<file path="src/rtl/mux_n_to_1_stream.sv">
// Registered N-channel stream multiplexer with fixed-select or round-robin arbitration.
// Optional packet lock (hold grant until in_last) is enabled by defining MUX_PKT_LOCK_EN.
module mux_n_to_1_stream #(
  parameter int N  = 4,
  parameter int W  = 8,
  parameter int SW = $clog2(N)
) (
  input  logic           clk,
  input  logic           reset,
  input  logic [N*W-1:0] in_data,
  input  logic [N-1:0]   in_valid,
  input  logic [N-1:0]   in_last,
  output logic [N-1:0]   in_ready,
  input  logic [SW-1:0]  sel,
  input  logic           mode,
  output logic [W-1:0]   out_data,
  output logic           out_last,
  output logic [SW-1:0]  out_chan,
  output logic           out_valid,
  input  logic           out_ready
);

  logic          load;
  logic          granted;
  logic          accept;
  logic [SW-1:0] g;
  logic [SW-1:0] rr_g;
  logic          rr_found;
  logic [SW-1:0] ptr;

`ifdef MUX_PKT_LOCK_EN
  logic          locked;
  logic [SW-1:0] lchan;
`endif

  // Scan from the channel after the last winner so every valid channel gets a turn.
  always_comb begin
    rr_found = 1'b0;
    rr_g     = '0;
    for (int k = 1; k <= N; k++) begin
      if (!rr_found && in_valid[(int'(ptr) + k) % N]) begin
        rr_found = 1'b1;
        rr_g     = SW'((int'(ptr) + k) % N);
      end
    end
  end

  always_comb begin
    granted = 1'b0;
    g       = '0;
    if (mode) begin
      granted = rr_found;
      g       = rr_g;
    end else begin
      granted = (int'(sel) < N);
      g       = sel;
    end
`ifdef MUX_PKT_LOCK_EN
    if (locked) begin
      granted = 1'b1;
      g       = lchan;
    end
`endif
  end

  assign load   = ~out_valid | out_ready;
  assign accept = load & granted & in_valid[g] & ~reset;

  always_comb begin
    in_ready = '0;
    if (load && granted && !reset) begin
      in_ready[g] = 1'b1;
    end
  end

  // Output register: a new beat may replace a draining one in the same cycle.
  always_ff @(posedge clk) begin
    if (reset) begin
      out_valid <= 1'b0;
      out_data  <= '0;
      out_last  <= 1'b0;
      out_chan  <= '0;
      ptr       <= SW'(N - 1);
`ifdef MUX_PKT_LOCK_EN
      locked    <= 1'b0;
      lchan     <= '0;
`endif
    end else if (accept) begin
      out_valid <= 1'b1;
      out_data  <= in_data[int'(g)*W +: W];
      out_last  <= in_last[g];
      out_chan  <= g;
      ptr       <= g;
`ifdef MUX_PKT_LOCK_EN
      if (!in_last[g]) begin
        locked <= 1'b1;
        lchan  <= g;
      end else begin
        locked <= 1'b0;
      end
`endif
    end else if (out_ready) begin
      out_valid <= 1'b0;
    end
  end

endmodule

</file>
<file path="config.mk">
export PLATFORM = asap7
export DESIGN_NAME = mux_n_to_1_stream
export DESIGN_NICKNAME = d
export VERILOG_FILES = /design/src/rtl/mux_n_to_1_stream.sv
export SDC_FILE = /design/constraint.sdc
export NUM_CORES = 1
export LEC_CHECK = 0
export BUFFER_PORTS_ARGS = -buffer_cell BUFx2_ASAP7_75t_R
export CAP_MARGIN = 20
export CORE_UTILIZATION = 46
export CORNER = BC
export CTS_CLUSTER_DIAMETER = 5
export DETAILED_ROUTE_END_ITERATION = 16
export PLACE_DENSITY_LB_ADDON = 0.05
export SLEW_MARGIN = 20
export SYNTH_ARGS = -nofsm -noshare
export SYNTH_HDL_FRONTEND = slang
export SYNTH_SLANG_ARGS = --single-unit
</file>
<file path="constraint.sdc">
# times in ps, capacitances in fF
create_clock -name clk -period 275 [get_ports clk]
set_input_delay 68.75 -clock clk [delete_from_list [all_inputs] [get_ports clk]]
set_output_delay 68.75 -clock clk [all_outputs]
set_load 5 [all_outputs]
</file>
* After elaboration in Yosys (flattened, before gate mapping)
Cells that the tools add are included.
W data, S select, Z words.
** Word-level totals
- Bits in registers :: 14
- Output and inout port bits :: 16
** Cells by class
- Add/subtract/negate cells :: 4
- Order comparisons :: 6
- Shift operators :: 1
- Multiplexer cells :: 31
- Bitwise gates (word level) :: 10
- Reductions and logical operators :: 15
** Operators with widths (number)
- $shiftx A32 B6 Y8 :: 1
- $mux W1 :: 18
- $lt A3 B4 Y1 const B :: 4
- $bmux W1 S2 :: 6
- $mux W2 :: 5
- $reduce_or A2 Y1 :: 4
- $logic_and A1 B1 Y1 :: 6
- $add A2 B1 Y2 const B :: 2
- $add A2 B2 Y2 const B :: 2
- $and A1 B1 Y1 const A :: 4
- $logic_not A1 Y1 :: 4
- $mux W4 :: 1
- $and A1 B1 Y1 :: 3
- $lt A2 B3 Y1 const B :: 1
- $demux W1 S2 :: 1
- $ge A2 B1 Y1 const B :: 1
- $not A1 Y1 :: 2
- $reduce_bool A2 Y1 :: 1
- $or A1 B1 Y1 :: 1

* Longest topological paths before layout
Gate-level depths: netlist (run 1).
- Word-level depth :: 22
- Mapped depth :: 10

* Worst setup path after synthesis (run 1)
OpenSTA, ideal clock, no wires.
- Path kind :: input -> output
- From :: in in_valid[2]
- To :: out in_ready[1]
- Arrival :: 229.2 ps
- Data required time :: 206.2 ps
- Path slack :: -22.9 ps
- Stages :: 8
- Buffers on the path :: 2
- Path through :: BUFx6f NAND2x1 OA211x2 OA21x2 OR3x1 AOI21x1 BUFx3 AND2x2
** On the way
- Longest elaborated chain between the ends :: 19
- Elaborated cells between the ends (all ways) :: 36
- Classes of those cells :: order compare: 2; mux: 25; reduce/logical: 9
** RTL lines
- start: declaration :: line 11 : input logic [N-1:0] in_valid,
- $bmux W1 S2 :: line 41 : if (!rr_found && in_valid[(int'(ptr) + k) % N]) begin
- $mux W1 (implied by the code) (2 in a row) :: line 41
- $mux W1 :: line 41
- $logic_not A1 Y1 :: line 41
- $logic_and A1 B1 Y1 :: line 41
- $mux W1 :: line 41
- $logic_not A1 Y1 :: line 41
- $logic_and A1 B1 Y1 :: line 41
- (+2 left out)
- $logic_and A1 B1 Y1 :: line 41
- $mux W2 :: line 41
- $mux W2 :: line 51 : if (mode) begin
- $lt A2 B3 Y1 (implied by the code) or $ge A2 B1 Y1 (tied branches) :: line 72 : in_ready[g] = 1'b1;
- $logic_and A1 B1 Y1 (implied by the code) :: line 72
- $mux W1 (implied by the code) :: line 72
- $demux W1 S2 :: line 72
- $mux W4 * :: line 71 : if (load && granted && !reset) begin
- end: declaration :: line 13 : output logic [N-1:0] in_ready,
Every way passes the cells marked *; elsewhere a longest branch is shown, timed or not. The select of a mux whose other input is x is not followed.

* Worst setup path in the final report (run 1)
- From :: reg ptr[0]
- To :: out in_ready[0]
** On the way
- Longest elaborated chain between the ends :: 20
- Elaborated cells between the ends (all ways) :: 40
- Classes of those cells :: add/sub: 4; order compare: 2; mux: 25; reduce/logical: 9
** RTL lines
- start: declaration :: line 29 : logic [SW-1:0] ptr;
- start signal: assignment :: line 83 : ptr <= SW'(N - 1);
- start signal: assignment :: line 93 : ptr <= g;
- $add A2 B1 Y2 :: line 41, 43
- $bmux W1 S2 :: line 41
- $mux W1 (implied by the code) (2 in a row) :: line 41
- $mux W1 :: line 41
- $logic_not A1 Y1 :: line 41
- $logic_and A1 B1 Y1 :: line 41
- $mux W1 :: line 41
- $logic_not A1 Y1 :: line 41
- (+3 left out)
- $logic_and A1 B1 Y1 :: line 41
- $mux W2 :: line 41
- $mux W2 :: line 51
- $lt A2 B3 Y1 (implied by the code) or $ge A2 B1 Y1 (tied branches) :: line 72
- $logic_and A1 B1 Y1 (implied by the code) :: line 72
- $mux W1 (implied by the code) :: line 72
- $demux W1 S2 :: line 72
- $mux W4 * :: line 71
Marks and branches as above.

==> impl_metrics.json, run 1 <==
{
  "ffs_latches_synth": 14,
  "synth_cell_type_count": 35,
  "ant_nets": 0,
  "setup.worst_path.start_class": "register",
  "finish.net_count": 317,
  "hold_path_class": "register to register",
  "synthesis.nets": 228,
  "crit_required_ps": 206,
  "post_drt_via_cell_ratio": 6.73,
  "report.final.hold_viol_count": 0,
  "synth_area_per_cell_um2": 0.119,
  "ioPinCount": 62,
  "yosysTopAreaCell": "DFFHQNx1_ASAP7_75t_R",
  "cts-root-buf": "BUFx2_ASAP7_75t_R",
  "areaGrowthSynthToFinish_pct": 41.8,
  "routed_length_on_m2_um": 208,
  "yosys.area_share.simple_pct": 34.5,
  "cts_buffer_depth": 2,
  "power-per-cell-area_nw_per_um2": 15700,
  "layout_min_cycle_time_ps": 299,
  "tightestPinTransition_ps": 42.5,
  "via_count": 2147,
  "violations_in_the_final_reports": "setup timing",
  "fin_cells": 319,
  "grt.total_usage_pct": 9.04,
  "route.m3.wl_um": 265,
  "cts_buffers": 3,
  "r2r_slack_ps": 22,
  "synthTopCellsByArea": "DFFHQNx1_ASAP7_75t_R (19%), AND3x1_ASAP7_75t_R (17%), AO211x2_ASAP7_75t_R (11%)",
  "number_of_drc_violations_after_detailed_routing_iteration_0": 39,
  "m4RoutedLength_um": 63,
  "cts_sinks": 14,
  "fin_ws_ps": -23.8,
  "vias_in_the_first_global_route": 2146,
  "achievable-frequency_mhz": 3350,
  "status": "complete, but fails checks",
  "endpoint_kind": "output port",
  "clkSlewWorstSetupHoldPaths_ps": 17,
  "yosysTopAreaCellShare_pct": 18.8,
  "finalWeightedCongestion": 0.509,
  "fp.dieArea_um2": 78.7,
  "final_layout_size_suffix_gt1_share_pct": 58.0,
  "mappedNetlistArea_um2": 21.7,
  "grt_first_pass_wirelength_um": 920,
  "register_area_um2": 4.10,
  "max_cap_viol_count": 0,
  "worstPathArrival_ps": 230,
  "clock_latency_ps": 30,
  "power.leakage_nw": 20.2,
  "grt_start_max_net_pins": 19,
  "yosys.area_share.xor_xnor_pct": 0,
  "synth_most_common_cell": "AND3x1_ASAP7_75t_R",
  "slew_viol_final": 0,
  "dieWidth_um": 8.87,
  "vdd_drop_max_mv": 2.74,
  "detail_route.wl_per_cell_um": 1.76,
  "synth-async-reset-ratio_pct": 0,
  "dpl.cell_count": 312,
  "synth-adder-area-share_pct": 0,
  "final_layout_setup_total_negative_slack_ps": -79.8,
  "cp_max_fo": 5,
  "n_antenna_cell": 0,
  "ctsHtreeMaxLevel": 1,
  "yosysWarnings": 1,
  "multi_input_gate_area_um2": 15.4,
  "maxUsedRoutingLayer": "M5",
  "wl_um": 562,
  "seq_area_frac_synth_pct": 18.8,
  "finalSetupViolations": 4,
  "start_util_pct": 47.3,
  "postLayoutCoreUtil_pct": 67.1,
  "cts_hold_buffers": 0,
  "remaining_drc_errors": 0,
  "num_rows": 25,
  "critical_path.cell_chain": "BUFx6f > NAND2x2 > OA211x2 > OA21x2 > OR3x1 > NAND2x1 > AND3x2 > BUFx6f",
  "slowest_delay_ps": 45,
  "io_buffer_count": 61,
  "finalClockSkew_ps": 1.51,
  "rsz0062_at_grt": "yes",
  "critPathSlowestCell": "DFFHQNx1_ASAP7_75t_R",
  "dp.final_hpwl_um": 474,
  "dominantRegCellSynth": "DFFHQNx1_ASAP7_75t_R",
  "global_route_overflow": 0,
  "synthesized_area_fraction_occupied_by_ao_oa_aoi_and_oai_cells_pct": 34.2,
  "die_y_um": 8.87,
  "synth.cells.most_frequent": "AND3x1_ASAP7_75t_R (41), INVx1_ASAP7_75t_R (19), OA211x2_ASAP7_75t_R (15)",
  "worstSetupPathType": "register to output port",
  "synth_cells": 182,
  "fin_crit_sh_pct": 109,
  "synth_comb_area_leader": "simple AND/OR/NAND/NOR gates",
  "core_area_um2": 45.9,
  "fillerInstances": 262,
  "tritoncts": "built",
  "drt_first_pass_iters": 2,
  "timing.max_slew.rel_slack_pct": 86.7,
  "critPathMostFrequentCell": "BUFx6f_ASAP7_75t_R"
}
[area by class of cell]
class                   count  area share (%)
multi-input cells         130            49.9
repair buffers            100            27.9
flip-flops and latches     14            13.3
well taps                  50            4.73
inverters                  22            3.41
clock buffers               3           0.710
[per-layer routing]
layer / track usage (%) / up-vias
M7: 0 / -
M6: 0 / 0
M5: 2.93 / 0
M4: 3.22 / 30
M3: 18.4 / 153
M2: 19.2 / 1116
M1: - / 848
[what timing repair did]
action                     4_1_cts  5_1_grt
resized for setup               14        1
setup endpoints to repair        4        4
setup buffers                    1        2
gates cloned                     1        0
pin swaps                        4        0
[worst paths after layout]
check                                 from                       end  cells past startpoint
setup / recovery       ptr[0]$_SDFFE_PP1P_               in_ready[0]                      8
hold / removal    out_chan[1]$_SDFFE_PP0P_  out_chan[1]$_SDFFE_PP0P_                      1
setup reg to reg       ptr[1]$_SDFFE_PP1P_  out_data[5]$_SDFFE_PP0P_                      8
hold reg to reg   out_chan[1]$_SDFFE_PP0P_  out_chan[1]$_SDFFE_PP0P_                      1
[critical path: cells and delay by family, from the launching register on]
family,cells,cell delay (ps)
AO/OA/AOI/OAI,2,44
buffers and inverters,2,32
flip-flops,1,45
AND/OR/NAND/NOR,4,76
[layout by cell type, fill, tap and decap left out, types with 2 or more instances in the layout]
master / synthesis / final
AOI21x1_ASAP7_75t_R: 5 / 5
AND4x1_ASAP7_75t_R: 2 / 2
BUFx2_ASAP7_75t_R: 8 / 61
BUFx3_ASAP7_75t_R: 1 / 30
INVx1_ASAP7_75t_R: 19 / 19
AOI211x1_ASAP7_75t_R: 3 / 3
DFFHQNx1_ASAP7_75t_R: 14 / 13
AND3x1_ASAP7_75t_R: 41 / 39
AO21x1_ASAP7_75t_R: 2 / 2
BUFx6f_ASAP7_75t_R: 6 / 12
AND2x2_ASAP7_75t_R: 7 / 5
OA31x2_ASAP7_75t_R: 2 / 2
NAND2x1_ASAP7_75t_R: 5 / 4
OA211x2_ASAP7_75t_R: 15 / 15
AND2x4_ASAP7_75t_R: 0 / 2
OR3x1_ASAP7_75t_R: 8 / 8
OA21x2_ASAP7_75t_R: 3 / 3
OR2x2_ASAP7_75t_R: 3 / 3
OR4x1_ASAP7_75t_R: 10 / 10
AO211x2_ASAP7_75t_R: 10 / 10
[flip-flops by register name, indices dropped and copies added, names as in the netlist]
register   cells
out_data       8
ptr            2
out_chan       2
out_valid      1
out_last       1
[logic make-up (layout without fill, tap and decap cells)]
| logic type | after synthesis | after routing |
|---|---|---|
| simple gates | 81 | 81 |
| compound gates | 49 | 49 |
| buf+inv | 38 | 125 |
| flops | 14 | 14 |
[metrics by stage]
| step | setup slack, ps | instance area (µm²) | hold slack (ps) | power, mW |
|---|---|---|---|---|
| after floorplan | -9.53 | 22.4 | 39.1 | 0.360 |
| after global placement | -24.0 | 29.7 | 40.3 | 0.430 |
| after detailed placement | -25.5 | 29.7 | 40.6 | 0.434 |
| after CTS | -23.0 | 30.6 | 40.7 | 0.480 |
| after global routing | -27.4 | 30.8 | 43.4 | 0.499 |
| final | -23.8 | 30.8 | 40.5 | 0.485 |
[where the power goes]
part	switching, mW	total [mW]	leakage (nW)	internal [mW]
sequential	0.00834	0.114	2.23	0.106
clock	0.0227	0.0375	0.130	0.0148
combinational	0.164	0.333	17.8	0.169
total	0.195	0.485	20.2	0.290
(Power assumes the default switching activity.)
==> run 2: changes to the inputs <==
==> constraint.sdc (replaced) <==
# times in ps, capacitances in fF
create_clock -name clk -period 275 [get_ports clk]
set_input_delay 27.5 -clock clk [delete_from_list [all_inputs] [get_ports clk]]
set_output_delay 27.5 -clock clk [all_outputs]
set_load 5 [all_outputs]
==> run 2 against run 1 <==
Against the previous run:
- the flow now finishes without violations
- design area fell by 8.8%
- register-to-register slack got worse by 11 ps
- clock power up 30%
- sequential power hardly changed
- count of clock-buffer cells in the layout rose by 1
- maximum frequency grew 11%
- combinational power is 11% lower
==> impl_metrics.json, run 2 (synthesized netlist as in run 1, its figures left out) <==
{
  "achievable-frequency_mhz": 3720,
  "registers_with_the_most_flip_flops": "out_data (8), out_chan (2), ptr (2)",
  "start_util_pct": 47.3,
  "detail_route.wl_per_cell_um": 1.81,
  "critical_path.cell_chain": "BUFx2 > AND2x2 > OA211x2 > NOR3x1 > BUFx4f > AND3x1 > BUFx2",
  "m4RoutedLength_um": 61,
  "global_route_overflow": 0,
  "cts_sinks": 14,
  "fin_crit_sh_pct": 97.7,
  "finish.net_count": 294,
  "status": "complete, no violations",
  "hold_path_class": "primary input to register",
  "cp_top_family": "buffers and inverters",
  "number_of_drc_violations_after_detailed_routing_iteration_0": 40,
  "routed_length_on_m2_um": 197,
  "leading_cell_type_in_the_layout_fill_and_taps_excluded": "BUFx2_ASAP7_75t_R",
  "io_buffer_count": 61,
  "num_rows": 25,
  "slew_viol_final": 0,
  "fp.dieArea_um2": 78.7,
  "timing.max_slew.rel_slack_pct": 76.9,
  "power-per-cell-area_nw_per_um2": 16300,
  "finalSetupViolations": 0,
  "via_count": 2005,
  "rsz0062_at_grt": "no",
  "power.leakage_nw": 17.2,
  "worstPathArrival_ps": 241,
  "final_layout_size_suffix_gt1_share_pct": 53.0,
  "worstSetupPathType": "register to output port",
  "ff2ff_path_depth": 8,
  "ant_nets": 0,
  "route.m3.wl_um": 240,
  "finalClockSkew_ps": 1.42,
  "critPathMostFrequentCell": "BUFx2_ASAP7_75t_R",
  "dp.final_hpwl_um": 421,
  "areaGrowthSynthToFinish_pct": 29.3,
  "ctsHtreeMaxLevel": 1,
  "clkSlewWorstSetupHoldPaths_ps": 18,
  "critPathSlowestCell": "DFFHQNx2_ASAP7_75t_R",
  "die_y_um": 8.87,
  "wl_um": 537,
  "clock_latency_ps": 31,
  "regMostFlops": "out_data",
  "crit_required_ps": 248,
  "final_layout_setup_total_negative_slack_ps": 0,
  "final_cell_area_um2": 28.1,
  "cts_buffers": 3,
  "n_antenna_cell": 0,
  "place_area_um2": 26.6,
  "post_drt_via_cell_ratio": 6.75,
  "grt_start_max_net_pins": 23,
  "layout_min_cycle_time_ps": 269,
  "fillerInstances": 262,
  "tritoncts": "built",
  "max_ffs_per_register": 8,
  "grt_first_pass_wirelength_um": 844,
  "ioPinCount": 62,
  "whs_path_depth": 2,
  "report.final.hold_viol_count": 0,
  "final_cell_mix": "BUFx2_ASAP7_75t_R (63), AND3x1_ASAP7_75t_R (40), INVx1_ASAP7_75t_R (19)",
  "grt.total_usage_pct": 8.47,
  "drt_first_pass_iters": 2,
  "finalWeightedCongestion": 0.530,
  "maxUsedRoutingLayer": "M5",
  "cp_max_fo": 22,
  "endpoint_kind": "output port",
  "setup.worst_path.start_class": "register",
  "slowest_delay_ps": 51,
  "critical_path_depth": 7,
  "tightestPinTransition_ps": 74.0,
  "vias_in_the_first_global_route": 1877,
  "critPathBufInv": 3,
  "cts-root-buf": "BUFx2_ASAP7_75t_R",
  "core_area_um2": 45.9,
  "max_cap_viol_count": 0,
  "vdd_drop_max_mv": 2.65,
  "cts_buffer_depth": 2,
  "dieWidth_um": 8.87,
  "remaining_drc_errors": 0,
  "post-layout-total-power_mw": 0.458
}
run 2: cell count changes in the layout (fill, tap and decap cells not counted), sizes merged:
cell | previous run | this run
BUF | 103 | 80
OA31 | 2 | 3
run 2: report_power, final:
| part | switching, mW | total (mW) | internal [mW] |
|---|---|---|---|
| sequential | 0.00850 | 0.114 | 0.106 |
| clock | 0.0253 | 0.0488 | 0.0234 |
| combinational | 0.154 | 0.295 | 0.141 |
run 2: metal layers:
| layer | vias to the layer above | GRT usage [%] |
|---|---|---|
| M5 | 0 | 4.49 |
| M6 | 0 | 0 |
| M1 | 807 | - |
| M4 | 42 | 3.17 |
| M7 | - | 0 |
| M3 | 135 | 15.2 |
| M2 | 1021 | 18.7 |
run 2: repair_timing:
item,CTS,global route
gates cloned,0,1
endpoints found under the hold margin,0,0
pin swaps,0,1
resized for setup,5,6
setup buffers,3,6
hold buffers,0,0
endpoints found under the setup margin,4,13
run 2: cell type report:
class | count | area [µm²] | share of cell area, %
Inverter | 22 | 1.05 | 3.74
Timing Repair Buffer | 76 | 5.98 | 21.3
Tap cell | 50 | 1.46 | 5.19
Multi-Input combinational cell | 131 | 15.2 | 54.0
Clock buffer | 4 | 0.335 | 1.19
Sequential cell | 14 | 4.10 | 14.6
run 2: final timing paths:
kind / start / to / slack [ps]
hold reg to reg: out_chan[0]$_SDFFE_PP0P_ / out_chan[0]$_SDFFE_PP0P_ / 41
setup reg to reg: ptr[0]$_SDFFE_PP1P_ / out_data[1]$_SDFFE_PP0P_ / 11
setup / recovery: ptr[0]$_SDFFE_PP1P_ / in_ready[0] / 6
hold / removal: reset / out_valid$_SDFFE_PP0P_ / 7
run 2: through the flow:
stage          utilization, %  setup WS, ps  hold WS, ps  cells
6_report                 61.2          6.27         7.38    297
5_1_grt                  61.2          1.58         6.98    297
4_1_cts                  59.3          1.11         6.82    290
3_5_place_dp             57.8         0.238         41.4    283
3_3_place_gp             57.8          5.21         40.3    283
2_1_floorplan               -          30.5         38.4    182
run 2: worst reg2reg max path: stages (launching register included):
cell and delay (ps):
DFFHQNx2_ASAP7_75t_R 51, BUFx3_ASAP7_75t_R 20, INVx3_ASAP7_75t_R 9, AND3x2_ASAP7_75t_R 26, NOR3x1_ASAP7_75t_R 15, AO32x1_ASAP7_75t_R 28, OR2x2_ASAP7_75t_R 32, AOI21x1_ASAP7_75t_R 42
OA211x2_ASAP7_75t_R 33
==> run 3: changes to the inputs <==
==> constraint.sdc (replaced) <==
# times in ps, capacitances in fF
create_clock -name clk -period 275 [get_ports clk]
set_input_delay 13.75 -clock clk [delete_from_list [all_inputs] [get_ports clk]]
set_output_delay 13.75 -clock clk [all_outputs]
set_load 5 [all_outputs]
==> run 3 against run 2 <==
Against the previous run:
- count of clock-buffer cells in the layout shrank 1
- sequential cell count unchanged
- die area unchanged
- utilization down 1.6 points
- design area decreased by 2.6%
- maximum frequency up 0.86%
- power down 4.6%
- register-to-register slack worse by 2 ps
- routed wire length is 5.4% lower
- cell count down 1.7%
- sequential share of layout area rose by 0.45 points
- critical path depth increased by 1
==> impl_metrics.json, run 3 (synthesized netlist as in run 1, its figures left out) <==
{
  "dieWidth_um": 8.87,
  "io_buffer_count": 61,
  "finalWeightedCongestion": 0.524,
  "dp.final_hpwl_um": 408,
  "endpoint_kind": "output port",
  "critPathBufInv": 3,
  "regMostFlops": "out_data",
  "fp.dieArea_um2": 78.7,
  "detail_route.wl_per_cell_um": 1.74,
  "place_area_um2": 26.4,
  "r2r_slack_ps": 9,
  "cts_buffer_depth": 2,
  "vias_in_the_first_global_route": 1902,
  "routed_length_on_m2_um": 185,
  "start_util_pct": 47.3,
  "registers_with_the_most_flip_flops": "out_data (8), out_chan (2), ptr (2)",
  "areaGrowthSynthToFinish_pct": 25.9,
  "clkSlewWorstSetupHoldPaths_ps": 17,
  "grt.total_usage_pct": 7.96,
  "m4RoutedLength_um": 61,
  "clock_latency_ps": 30,
  "worstPathArrival_ps": 253,
  "setup.worst_path.start_class": "register",
  "achievable-frequency_mhz": 3750,
  "max_ffs_per_register": 8,
  "leading_cell_type_in_the_layout_fill_and_taps_excluded": "BUFx2_ASAP7_75t_R",
  "via_count": 1961,
  "cts-root-buf": "BUFx2_ASAP7_75t_R",
  "crit_required_ps": 261,
  "register_area_um2": 4.11,
  "die_y_um": 8.87,
  "power.leakage_nw": 16.7,
  "n_antenna_cell": 0,
  "route.m3.wl_um": 229,
  "multi_input_gate_area_um2": 14.9,
  "tightestPinTransition_ps": 73.8,
  "wl_um": 508,
  "ctsHtreeMaxLevel": 1,
  "fillerInstances": 263,
  "ioPinCount": 62,
  "report.final.hold_viol_count": 0,
  "tritoncts": "built",
  "cts_buffers": 3,
  "remaining_drc_errors": 0,
  "post_drt_via_cell_ratio": 6.72,
  "cts_sinks": 14,
  "status": "complete, no violations",
  "slew_viol_final": 0,
  "finalSetupViolations": 0,
  "slowest_delay_ps": 50,
  "hold_path_class": "primary input to register",
  "grt_start_max_net_pins": 23,
  "critPathSlowestCell": "DFFHQNx2_ASAP7_75t_R",
  "timing.max_slew.rel_slack_pct": 76.9,
  "critical_path.cell_chain": "INVx2 > OA211x2 > OA21x2 > OR3x1 > AOI21x1 > BUFx6f > AND2x2 > BUFx2",
  "final_layout_size_suffix_gt1_share_pct": 51.7,
  "cp_max_fo": 11,
  "number_of_drc_violations_after_detailed_routing_iteration_0": 75,
  "fin_ws_ps": 8.55,
  "ant_nets": 0,
  "dpl_worst_slack_ps": 0.204,
  "cp_top_family": "compound AO/OA/AOI/OAI gates",
  "drt_first_pass_iters": 2,
  "final_cell_area_um2": 27.4,
  "final_cell_mix": "BUFx2_ASAP7_75t_R (66), AND3x1_ASAP7_75t_R (41), INVx1_ASAP7_75t_R (19)",
  "power-per-cell-area_nw_per_um2": 16000,
  "layout_min_cycle_time_ps": 266,
  "grt_first_pass_wirelength_um": 821,
  "worstSetupPathType": "register to output port",
  "max_cap_viol_count": 0,
  "finalClockSkew_ps": 1.17,
  "core_area_um2": 45.9,
  "num_rows": 25,
  "finish.net_count": 290,
  "fin_crit_sh_pct": 96.9,
  "postLayoutCoreUtil_pct": 59.6,
  "vdd_drop_max_mv": 2.29,
  "global_route_overflow": 0
}
run 3: changes by cell type in the layout (fill, tap and decap cells not counted), sizes merged:
cell / change
BUF: -4
OA31: -1
run 3: tightest hold or removal path, cell delays in order:
cell	delay, ps
BUFx2_ASAP7_75t_R	10
NOR2x1_ASAP7_75t_R	8
INVx1_ASAP7_75t_R	9
AOI21x1_ASAP7_75t_R	8
run 3: cell type report:
cell class / instances / area share [%]
clock buffer: 3 / 0.800
inverter: 22 / 3.84
multi-input combinational: 130 / 54.6
sequential: 14 / 15.0
tap: 50 / 5.33
timing repair buffer: 73 / 20.4
run 3: final timing paths:
path                       startpoint                       end  cells after the start
max               ptr[1]$_SDFFE_PP1P_               in_ready[1]                      8
max reg2reg       ptr[0]$_SDFFE_PP1P_  out_data[2]$_SDFFE_PP0P_                      8
min                         out_ready    out_valid$_SDFFE_PP0P_                      4
min reg2reg  out_chan[0]$_SDFFE_PP0P_  out_chan[0]$_SDFFE_PP0P_                      1
run 3: timing repair:
action,4_1_cts,5_1_grt
hold buffers,1,0
pin swaps,0,1
setup endpoints to repair,2,3
endpoints found under the hold margin,3,0
gates resized for setup,2,2
gates cloned,0,0
setup buffers,2,4
run 3: per-layer routing:
layer	track usage, %	up-vias	share of wire (%)
M4	3.65	33	12
M5	3.27	0	6.1
M7	0	-	0
M6	0	0	0
M1	-	795	-
M3	15.0	125	45
M2	17.0	1008	36
run 3: power breakdown:
part           internal, mW  leakage (nW)  switching, mW
clock                0.0148         0.130         0.0232
sequential            0.106          2.26        0.00921
combinational         0.134          14.3          0.149
total                 0.255          16.7          0.182
run 3: stage by stage:
step                hold slack, ps  setup TNS, ps  std cells  power, mW
finish                        5.52              0        292      0.437
global route                  5.81          -4.61        292      0.452
CTS                           4.56              0        288      0.429
detailed placement            28.9              0        282      0.388
global placement              29.0              0        282      0.386
floorplan                     24.6              0        182      0.351
